<file path="src/rtl/cpu_pkg.sv">
// Shared processor definitions: opcode map and fetch-stage state encoding.
package cpu_pkg;

    localparam int unsigned OP_LOAD  = 0;
    localparam int unsigned OP_STOP  = 1;
    localparam int unsigned OP_STORE = 2;
    localparam int unsigned OP_ADD   = 4;
    localparam int unsigned OP_BZ    = 5;
    localparam int unsigned OP_SUB   = 6;
    localparam int unsigned OP_NAND  = 8;
    localparam int unsigned OP_BNZ   = 9;
    localparam int unsigned OP_NOP   = 10;
    localparam int unsigned OP_BPZ   = 13;
    // SHIFT and ORI are encoded on the short 3-bit opcode field
    localparam int unsigned OP_SHIFT = 3;
    localparam int unsigned OP_ORI   = 7;

    localparam int unsigned FETCH_STATE_W = 2;
    localparam int unsigned FLUSH_CNT_W   = 4;

    typedef logic [FETCH_STATE_W-1:0] fetch_state_t;

    localparam fetch_state_t ST_IDLE  = 2'd0;
    localparam fetch_state_t ST_RUN   = 2'd1;
    localparam fetch_state_t ST_FLUSH = 2'd2;
    localparam fetch_state_t ST_HALT  = 2'd3;

endpackage

</file>
<file path="src/rtl/fetch_ctrl.sv">
// Fetch-stage controller: PC/IR1 write control with stall, memory-wait,
// branch-shadow flush and resumable STOP halt; counts real fetched instructions.
module fetch_ctrl
    import cpu_pkg::*;
#(
    parameter int unsigned OPCODE_W    = 4,
    parameter int unsigned STOP_OP     = OP_STOP,
    parameter int unsigned FLUSH_SLOTS = 1,
    parameter int unsigned CNT_W       = 16
) (
    input  logic                clock,
    input  logic                resetn,
    input  logic [OPCODE_W-1:0] opcode,
    input  logic                branch,
    input  logic                stall,
    input  logic                mem_ready,
    input  logic                resume,
    output logic                pc_write,
    output logic                pc_sel,
    output logic                ir1_load,
    output logic                ir1_flush,
    output logic                halted,
    output logic [CNT_W-1:0]    fetch_count
);

    fetch_state_t           state, state_nxt;
    logic [FLUSH_CNT_W-1:0] flush_cnt, flush_cnt_nxt;
    logic                   redirect;

    // Next-state and Mealy outputs; everything held at 0 while in reset
    always_comb begin
        pc_write      = 1'b0;
        pc_sel        = 1'b0;
        ir1_load      = 1'b0;
        ir1_flush     = 1'b0;
        redirect      = 1'b0;
        state_nxt     = state;
        flush_cnt_nxt = flush_cnt;

        if (resetn) begin
            case (state)
                ST_IDLE: state_nxt = ST_RUN;
                ST_RUN: begin
                    if (branch) begin
                        redirect = 1'b1;
                    end else if (stall) begin
                        state_nxt = ST_RUN;
                    end else if (opcode == OPCODE_W'(STOP_OP)) begin
                        state_nxt = ST_HALT;
                    end else if (!mem_ready) begin
                        ir1_load  = 1'b1;
                        ir1_flush = 1'b1;
                    end else begin
                        pc_write = 1'b1;
                        ir1_load = 1'b1;
                    end
                end
                ST_FLUSH: begin
                    ir1_load  = 1'b1;
                    ir1_flush = 1'b1;
                    if (branch) begin
                        redirect = 1'b1;
                    end else if (flush_cnt <= FLUSH_CNT_W'(1)) begin
                        flush_cnt_nxt = '0;
                        state_nxt     = ST_RUN;
                    end else begin
                        flush_cnt_nxt = flush_cnt - FLUSH_CNT_W'(1);
                    end
                end
                ST_HALT: begin
                    if (branch) begin
                        redirect = 1'b1;
                    end else if (resume) begin
                        state_nxt = ST_RUN;
                    end
                end
                default: state_nxt = ST_IDLE;
            endcase

            // Taken branch: redirect PC now, the branch cycle is the first bubble
            if (redirect) begin
                pc_sel    = 1'b1;
                pc_write  = 1'b1;
                ir1_load  = 1'b1;
                ir1_flush = 1'b1;
                if (FLUSH_SLOTS > 1) begin
                    state_nxt     = ST_FLUSH;
                    flush_cnt_nxt = FLUSH_CNT_W'(FLUSH_SLOTS - 1);
                end else begin
                    state_nxt     = ST_RUN;
                    flush_cnt_nxt = '0;
                end
            end
        end
    end

    always_ff @(posedge clock) begin
        if (!resetn) begin
            state       <= ST_IDLE;
            flush_cnt   <= '0;
            halted      <= 1'b0;
            fetch_count <= '0;
        end else begin
            state     <= state_nxt;
            flush_cnt <= flush_cnt_nxt;
            halted    <= (state_nxt == ST_HALT);
            if (ir1_load && !ir1_flush) begin
                fetch_count <= fetch_count + CNT_W'(1);
            end
        end
    end

endmodule

</file>
<file path="config.mk">
export PLATFORM = ihp-sg13g2
export DESIGN_NAME = fetch_ctrl
export DESIGN_NICKNAME = d
export VERILOG_FILES = /design/src/rtl/cpu_pkg.sv /design/src/rtl/fetch_ctrl.sv
export SDC_FILE = /design/constraint.sdc
export NUM_CORES = 1
export LEC_CHECK = 0
export BUFFER_PORTS_ARGS = -buffer_cell sg13g2_buf_2
export CORE_MARGIN = 25
export CORE_UTILIZATION = 55
export CTS_CLUSTER_SIZE = 5
export DETAILED_ROUTE_END_ITERATION = 10
export PLACE_DENSITY = 0.82
export SKIP_LAST_GASP = 1
export SYNTH_ARGS = -nofsm -noshare
export SYNTH_HDL_FRONTEND = slang
export SYNTH_SLANG_ARGS = --single-unit
</file>
<file path="constraint.sdc">
create_clock -name clock -period 1.9 [get_ports clock]
set_input_delay 0 -clock clock [delete_from_list [all_inputs] [get_ports clock]]
set_output_delay 0 -clock clock [all_outputs]
set_load 0.05 [all_outputs]
</file>
==> qor.yml, run 1 <==
seq_area_frac_synth_pct: 49.3
antenna_cells: 0
setup_viol: 0
final_cell_mix: "buf_2 (35), dfrbpq_1 (23), tiehi (23)"
tapcell.inserted: 0
intPower_uw: 718
power_density_nw_per_um2: 306
sequentialPowerShare_pct: 76.8
ys_seq_elements: 23
final_common_cell: "buf_2"
nNetsFinal: 211
fin_worst_skew_ps: 1.25
grt_setup_unrepaired: "no"
cts.sinks: 23
synth_ff_type: "dfrbpq_1"
finalHoldViolCount: 0
post-route-cell-area_um2: 2770
p_comb_share_pct: 5.4
fmax_mhz: 703
place_inst: 193
instances_no_fill: 200
endpoint_kind: "flop"
overflow: 0
hp-class: "primary input to flop"
timing.rr.start: "fetch_count[4]"
root_buffer: "buf_2"
dieArea_um2: 13100
place.gp.congestion: 0.481
drive_above_1_share_pct: 18.0
antenna_found_initial: 0
routedWlPerCell_um: 22.9
ant_nets: 0
drc: 0
start_util_pct: 59.2
rr_worst_depth: 5
cts_tree: "done"
io_pins: 31
wl_metal3_um: 1890
dpl-instance-area_um2: 2710
insertion_delay_ps: 190
grt_max_degree: 9
metal2Wirelength_um: 2600
cp_cell_sequence: "nand4_1 > nor3_1 > nand4_1 > xor2_1 > nor2_1"
arrival_ps: 1500
cap_violations: 0
area_growth_pct: 21.3
netlist_area_um2: 2290
fin_util_pct: 71.8
max_stage_delay_ps: 380
drt-total-wl_um: 4590
core_area_um2: 3860
whs_path_depth: 3
io_buffers: 30
slew_headroom_pct: 83.6
first_pass_iters: 4
hold-path-endpoint: "state[0]"
criticalPathCategory: "flop to flop"
drtIter0Drc: 104
period_minus_slack_ps: 1420
rrSetupSlack_ps: 480
drv_fanout: 0
r2r_end: "fetch_count[10]"
cts_resized: 0
tns_ps: 0
worstHoldStart: "branch"
ys_types: 25
critPathLaunchType: "flop"
vdd_drop_max_mv: 2.55
fill_cells: 168
cpMaxStageDelayCell: "nand4_1"
critPathMaxFanout: 8
critPathBufInv: 0
postSynthAreaPerCell_um2: 16.1
ctsHtreeMaxLevel: 2
status: "finished clean"
clkPwrFrac_pct: 17.8
slew_viol_final: 0
clk_path_buf_depth: 2
grt_pass1_wl_um: 7210
p_leak_nw: 82.5
via_per_inst: 5.85
place_hpwl_um: 3780
switchingPower_uw: 131
path_clk_slew_ps: 60
yosys_warnings: 1
finalCritPeriodShare_pct: 74.9
critPathTopFamily: "simple AND/OR/NAND/NOR gates"
synthCells: 142
track_usage_pct: 5.06
die_h_um: 114
metal4WireLength_um: 105
worst_ep_required_time_ps: 1970
cts_buffers: 5
cp_common_cell: "nand4_1"
dieWidth_um: 114
rows: 16
swShare_pct: 15.4
dr_total_vias: 1169
grt_pass1_vias: 1159
tightest_slew_ps: 412
## repair_timing
item / in CTS / in global routing
setup buffers: 0 / 0
hold buffers: 0 / 1
hold endpoints to repair: 0 / 1
## cell type report
type / instances / area (um2) / area share, %
clock inverters: 1 / 5.44 / 0.196
flip-flops and latches: 23 / 1130 / 40.6
inverters: 7 / 38.1 / 1.37
multi-input cells: 105 / 1070 / 38.4
repair buffers: 36 / 325 / 11.7
clock buffers: 5 / 45.4 / 1.64
tie cells: 23 / 167 / 6.02
## synth_stat cells, types with 4 or more instances
library cell	count	area, um2
xor2_1	8	116
inv_1	7	38.1
or4_1	4	58.1
nand2_1	9	65.3
o21ai_1	6	54.4
nor3_1	7	63.5
a21oi_1	13	118
nor2_1	17	123
dfrbpq_1	23	1130
nand3_1	7	63.5
nand4_1	13	142
## sequential cells by signal (all words and copies together), names as in the netlist
name / flops
state: 2
halted: 1
fetch_count: 16
flush_cnt: 4
## worst max path at each step
stage                         startpoint               to  slack, ps  cells past startpoint
after CTS                 fetch_count[5]  fetch_count[15]        510                      4
after floorplan           fetch_count[4]  fetch_count[15]        640                      5
after global placement    fetch_count[5]  fetch_count[15]        600                      4
after global routing            state[0]         pc_write        410                      5
final                     fetch_count[4]  fetch_count[10]        480                      5
after detailed placement  fetch_count[5]  fetch_count[15]        550                      4
## kinds of logic after synthesis
logic type | synth area share [%]
simple gates | 30.5
compound gates | 8.17
xor+xnor | 6.35
mux | 1.59
other cells | 0.317
buf+inv | 3.81
flops | 49.3
## worst register-to-register path, delay by kind of cell, from the launching register on
kind,cells,stage delay [ps]
flops,1,240
xor+xnor,1,140
simple gates,4,920
## routing by layer
metal | track usage [%] | part of all wire (%)
Metal5 | 0 | 0
Metal4 | 0 | 2.3
Metal3 | 7.48 | 41
Metal2 | 13.5 | 57
## per-stage QoR
stage,setup slack [ps],hold slack (ps),power [mW]
2_1_floorplan,641,86.5,0.691
3_3_place_gp,603,207,0.708
3_5_place_dp,554,211,0.709
4_1_cts,507,1.40,0.849
5_1_grt,410,94.1,0.871
6_report,477,94.2,0.849
## power groups by stage
stage	clock network, mW	registers, mW	logic [mW]
floorplan	0	0.666	0.0254
global placement	0	0.665	0.0434
detailed placement	0	0.665	0.0439
CTS	0.153	0.652	0.0439
global route	0.169	0.651	0.0512
finish	0.151	0.652	0.0461
(Power assumes the default switching activity.)
==> inputs of run 2 (changes only) <==
--- a/config.mk
+++ b/config.mk
@@ -7,10 +7,10 @@
 export LEC_CHECK = 0
 export BUFFER_PORTS_ARGS = -buffer_cell sg13g2_buf_2
 export CORE_MARGIN = 25
-export CORE_UTILIZATION = 55
+export CORE_UTILIZATION = 54
 export CTS_CLUSTER_SIZE = 5
 export DETAILED_ROUTE_END_ITERATION = 10
-export PLACE_DENSITY = 0.82
+export PLACE_DENSITY = 0.81
 export SKIP_LAST_GASP = 1
 export SYNTH_ARGS = -nofsm -noshare
 export SYNTH_HDL_FRONTEND = slang
==> constraint.sdc (replaced) <==
create_clock -name clock -period 1.4 [get_ports clock]
set_input_delay 0 -clock clock [delete_from_list [all_inputs] [get_ports clock]]
set_output_delay 0 -clock clock [all_outputs]
set_load 0.05 [all_outputs]
==> qor.yml, run 2 (synthesis gave the netlist of run 1 again) <==
track_usage_pct: 5.20  # +0.14 points
first_pass_iters: 4  # unchanged
dr_total_vias: 1173  # +0.34%
place_hpwl_um: 3740  # -1.1%
criticalPathCategory: "flop to flop"
area_growth_pct: 22.9
cpMaxStageDelayCell: "dfrbpq_1"
cts_buffers: 5  # unchanged
largest_reg_flops: 16  # unchanged
start_util_pct: 58.8  # -0.44 points
rows: 16  # unchanged
arrival_ps: 1360  # -140 ps
metal4WireLength_um: 98  # -6.7%
wl_metal3_um: 1960  # +3.8%
critPathMaxFanout: 7  # -1
register_area_um2: 1130  # unchanged
drtIter0Drc: 93  # -11%
largest_register: "fetch_count"
io_buffers: 30  # unchanged
antenna_found_initial: 0  # unchanged
tapcell.inserted: 0  # unchanged
p_comb_share_pct: 5.6  # +0.2 points
nNetsFinal: 216  # +2.4%
insertion_delay_ps: 200  # about the same
finalCritPeriodShare_pct: 91.7  # +17 points
drt-total-wl_um: 4620  # +0.76%
slew_viol_final: 0  # unchanged
ant_nets: 0  # unchanged
fmax_mhz: 779  # +11%
cts_tree: "done"
grt_pass1_vias: 1196  # +3.2%
max_stage_delay_ps: 240  # -140 ps
path_clk_slew_ps: 70  # about the same
swShare_pct: 15.7  # +0.25 points
largestRegisters: "fetch_count: 16 flops, flush_cnt: 4 flops, state: 2 flops"
clk_path_buf_depth: 2  # unchanged
cts_setup_buffers: 0  # unchanged
tightest_slew_ps: 268  # -144 ps
sequentialPowerShare_pct: 76.5  # -0.3 points
instances_no_fill: 205  # +2.5%
whs_path_depth: 3  # unchanged
core_area_um2: 3890  # +0.75%
multi_input_area_um2: 1070  # unchanged
final_common_cell: "buf_2"
clkPwrFrac_pct: 17.9  # about the same
intPower_uw: 975  # +36%
metal2Wirelength_um: 2570  # -1.2%
status: "finished clean"
dieWidth_um: 115  # +0.52%
endpoint_kind: "flop"
finalHoldViolCount: 0  # unchanged
tns_ps: 0  # unchanged
cp_cell_sequence: "inv_1 > nor4_2 > buf_2 > buf_1 > nand4_1 > xor2_1 > nor2_1"
place_inst: 198  # +2.6%
p_leak_nw: 79.6  # -3.5%
drc: 0  # unchanged
drv_fanout: 0  # unchanged
ctsHtreeMaxLevel: 2  # unchanged
dieArea_um2: 13200  # +1.0%
period_minus_slack_ps: 1280  # -139 ps
place.gp.congestion: 0.486  # +1.1%
setup_viol: 0  # unchanged
final_cell_mix: "buf_2 (36), dfrbpq_1 (23), tiehi (23)"
fin_worst_skew_ps: 11.0  # +9.72 ps
critPathLaunchType: "flop"
die_h_um: 115  # +0.52%
overflow: 0  # unchanged
drive_above_1_share_pct: 18.0  # +0.049 points
switchingPower_uw: 181  # +38%
cts.sinks: 23  # unchanged
rr_worst_depth: 7  # +2
root_buffer: "buf_2"
cap_violations: 0  # unchanged
routedWlPerCell_um: 22.6  # -1.7%
grt_setup_unrepaired: "no"
io_pins: 31  # unchanged
power_density_nw_per_um2: 411  # +34%
slew_headroom_pct: 89.3  # +5.7 points
via_per_inst: 5.72  # -2.1%
vdd_drop_max_mv: 6.47  # +150%
grt_max_degree: 9  # unchanged
worst_ep_required_time_ps: 1470  # -500 ps
fill_cells: 186  # +11%
antenna_cells: 0  # unchanged
grt_pass1_wl_um: 7340  # +1.9%
hp-class: "primary input to flop"
run 2: cell count changes in the layout (fill, tap and decap cells not counted), sizes merged:
cell,delta
buf,+5
run 2: path summary, 6_finish.rpt:
check                    start              to  slack [ps]
hold reg to reg   flush_cnt[3]    flush_cnt[3]         310
setup / recovery      state[0]  fetch_count[9]         120
hold / removal          branch        state[0]          70
setup reg to reg      state[0]  fetch_count[9]         120
run 2: routing by layer:
layer,part of all wire (%),vias up,GRT usage (%)
Metal5,0,-,0
Metal4,2.1,0,0
Metal3,42,26,7.82
Metal2,56,522,13.7
Metal1,-,625,-
run 2: critical path: cells and delay by family, from the launching register on:
family        cells  cell delay [ps]
xor+xnor          1              140
buf+inv           3              370
flops             1              240
simple gates      3              390
run 2: per-stage QoR:
step	hold WS, ps	instance area [um2]	util [%]	total power, mW	worst slack, ps
after CTS	0.0221	2790	71.8	1.16	85.5
after global placement	210	2740	70.5	0.962	176
after global routing	73.5	2810	72.2	1.20	4.98
after floorplan	86.5	2450	-	0.938	141
after detailed placement	217	2740	70.5	0.963	119
final	73.9	2810	72.2	1.16	116
run 2: layout make-up:
| type | instances | share of cell area, % |
|---|---|---|
| clock buffers | 5 | 1.61 |
| clock inverters | 1 | 0.194 |
| inverters | 7 | 1.36 |
| multi-input cells | 105 | 37.9 |
| flip-flops and latches | 23 | 40.1 |
| tie cells | 23 | 5.94 |
| repair buffers | 41 | 12.9 |
run 2: repair_timing:
item,4_1_cts,5_1_grt
resized for setup,0,1
endpoints found under the setup margin,0,4
hold buffers,0,1
hold endpoints to repair,0,1
run 2: power by group through the flow:
stage / Combinational (mW) / Clock, mW / Sequential (mW)
3_5_place_dp: 0.0611 / 0 / 0.902
4_1_cts: 0.0611 / 0.213 / 0.884
2_1_floorplan: 0.0345 / 0 / 0.903
5_1_grt: 0.0713 / 0.242 / 0.882
6_report: 0.0648 / 0.206 / 0.885
3_3_place_gp: 0.0598 / 0 / 0.902
==> inputs of run 3 (changes only) <==
--- a/config.mk
+++ b/config.mk
@@ -5,13 +5,15 @@
 export SDC_FILE = /design/constraint.sdc
 export NUM_CORES = 1
 export LEC_CHECK = 0
+export ABC_AREA = 1
 export BUFFER_PORTS_ARGS = -buffer_cell sg13g2_buf_2
 export CORE_MARGIN = 25
-export CORE_UTILIZATION = 54
+export CORE_UTILIZATION = 53
 export CTS_CLUSTER_SIZE = 5
 export DETAILED_ROUTE_END_ITERATION = 10
-export PLACE_DENSITY = 0.81
+export PLACE_DENSITY = 0.8
 export SKIP_LAST_GASP = 1
+export SLEW_MARGIN = 30
 export SYNTH_ARGS = -nofsm -noshare
 export SYNTH_HDL_FRONTEND = slang
 export SYNTH_SLANG_ARGS = --single-unit
==> qor.yml, run 3 <==
ys_top_cells_by_count: "inv_1 (29), dfrbpq_1 (23), nor2_1 (23)"
ys_types: 22  # -12%
dr_total_vias: 1225  # +4.4%
grt_pass1_vias: 1158  # -3.2%
postSynthAreaPerCell_um2: 14.0  # -13%
cp_common_cell: "nor2_2"
synth_ff_type: "dfrbpq_1"
via_per_inst: 5.13  # -10%
root_buffer: "buf_2"
critPathMaxFanout: 3  # -4
pre_cts_slack_ps: -17.7  # -136 ps
power_density_nw_per_um2: 402  # -2.2%
netlist_area_um2: 2200  # -3.7%
io_pins: 31  # unchanged
fmax_mhz: 715  # -8.2%
finalHoldViolCount: 0  # unchanged
vdd_drop_max_mv: 4.29  # -34%
rows: 16  # unchanged
antenna_found_initial: 0  # unchanged
cpMaxStageDelayCell: "dfrbpq_1"
routedWlPerCell_um: 19.6  # -13%
total_power_mw: 1.18  # +2.3%
tns_ps: 0  # unchanged
arrival_ps: 1500  # +140 ps
core_area_um2: 3860  # -0.75%
fin_worst_skew_ps: 12.7  # +1.75 ps
seq_area_frac_synth_pct: 51.2  # +1.9 points
place_hpwl_um: 3530  # -5.5%
synth_top_area_share_pct: 51.2  # +1.9 points
final_cell_mix: "buf_2 (39), inv_1 (28), tiehi (23)"
worst_ep_required_time_ps: 1500  # +30 ps
post-route-cell-area_um2: 2940  # +4.6%
setup_viol: 0  # unchanged
die_h_um: 114  # -0.54%
period_minus_slack_ps: 1400  # +115 ps
register_area_um2: 1140  # +0.97%
insertion_delay_ps: 210  # about the same
largestRegisters: "fetch_count: 16 flops, flush_cnt: 4 flops, state: 2 flops"
ctsHtreeMaxLevel: 2  # unchanged
drive_above_1_share_pct: 27.6  # +9.6 points
p_leak_nw: 71.1  # -11%
fin_util_pct: 76.2  # +3.9 points
fin_hold_ws_ps: 60.4  # -13.5 ps
fill_cells: 180  # -3.2%
endpoint_kind: "flop"
critPathBufInv: 1  # -2
dieArea_um2: 13100  # -1.1%
cp_cell_sequence: "nand2_2 > nor2_2 > nand3_1 > nor2_2 > nand3_1 > nor2_2 > nand2_2 > nor4_2 > buf_2 > and2_1 > nor2_2 > nor2b_2"
area_growth_pct: 33.6
max_stage_delay_ps: 220  # -20 ps
slew_viol_final: 0  # unchanged
hp-class: "primary input to flop"
grt_max_degree: 9  # unchanged
tightest_slew_ps: 178  # -90.3 ps
grt_pass1_wl_um: 7160  # -2.5%
slew_headroom_pct: 92.9  # +3.6 points
instances_no_fill: 239  # +17%
overflow: 0  # unchanged
path_clk_slew_ps: 80  # about the same
antenna_cells: 0  # unchanged
drtIter0Drc: 79  # -15%
dieWidth_um: 114  # -0.54%
setup_ws_ps: 1.01  # -115 ps
cts_buffers: 5  # unchanged
io_buffers: 30  # unchanged
place.gp.congestion: 0.465  # -4.4%
largest_reg_flops: 16  # unchanged
cts_tree: "done"
nNetsFinal: 248  # +15%
drt-total-wl_um: 4680  # +1.3%
yosysMostFrequentCell: "inv_1"
critPathLaunchType: "flop"
tapcell.inserted: 0  # unchanged
track_usage_pct: 5.13  # -0.065 points
finalCritPeriodShare_pct: 99.9  # +8.2 points
multi_input_area_um2: 925  # -13%
critPathTopFamily: "simple AND/OR/NAND/NOR gates"
synthCells: 157  # +11%
synth_top_cell_by_area: "dfrbpq_1"
cts.sinks: 23  # unchanged
ys_top_cells_by_area: "dfrbpq_1 (51%), nor2_1 (7.6%), nor3_1 (7.4%), inv_1 (7.2%), a21oi_1 (5.4%)"
dpl-instance-area_um2: 2690  # -2.1%
criticalPathCategory: "flop to flop"
grt_setup_unrepaired: "yes"
final_common_cell: "buf_2"
yosys_warnings: 1  # unchanged
status: "finished clean"
largest_register: "fetch_count"
ys_seq_elements: 23  # unchanged
cap_violations: 0  # unchanged
first_pass_iters: 4  # unchanged
drc: 0  # unchanged
clk_path_buf_depth: 2  # unchanged
start_util_pct: 57.0  # -1.8 points
place_inst: 215  # +8.6%
ant_nets: 0  # unchanged
drv_fanout: 0  # unchanged
## run 3: cells by family (layout without fill, tap and decap cells)
family / count (synthesis) / in the layout / share of synthesized area, %
simple gates: 80 / 80 / 31.3
buf+inv: 33 / 93 / 8.66
flops: 23 / 23 / 51.2
compound gates: 20 / 20 / 8.49
other cells: 1 / 23 / 0.330
## run 3: worst register-to-register path, stage delays in order (launching register included)
cell,delay [ps]
dfrbpq_1,220
nand2_2,80
nor2_2,70
nand3_1,130
nor2_2,90
nand3_1,130
nor2_2,110
nand2_2,70
nor4_2,120
buf_2,120
and2_1,100
nor2_2,40
nor2b_2,40
## run 3: final timing paths
kind,start,to,slack (ps),cells after the start
max,state[0],fetch_count[13],1,12
min,resume,state[1],60,4
max reg2reg,state[0],fetch_count[13],1,12
min reg2reg,fetch_count[2],fetch_count[2],320,2
## run 3: timing repair
action                                  4_1_cts  5_1_grt
setup buffers                                 3       12
hold endpoints to repair                      1        0
endpoints found under the setup margin        2        6
gates resized for setup                       0       16
pin swaps                                     1       11
hold buffers                                  1        0
## run 3: where the power goes
part	internal, mW	switching (mW)
Clock	0.0897	0.145
Combinational	0.0221	0.0437
Sequential	0.881	0.00112
## run 3: final cells by class
class                           count  share of cell area [%]
Tie cell                           23                    5.68
Clock buffer                        7                    2.04
Inverter                           31                    6.23
Timing Repair Buffer               54                    15.7
Sequential cell                    23                    38.7
Clock inverter                      1                   0.185
Multi-Input combinational cell    100                    31.5
## run 3: metal layers
metal   vias up  GRT usage, %  wire [um]
Metal5        -             0          0
Metal4        0         0.222        274
Metal3       52          6.58       1620
Metal2      521          14.8       2790
Metal1      652             -          -
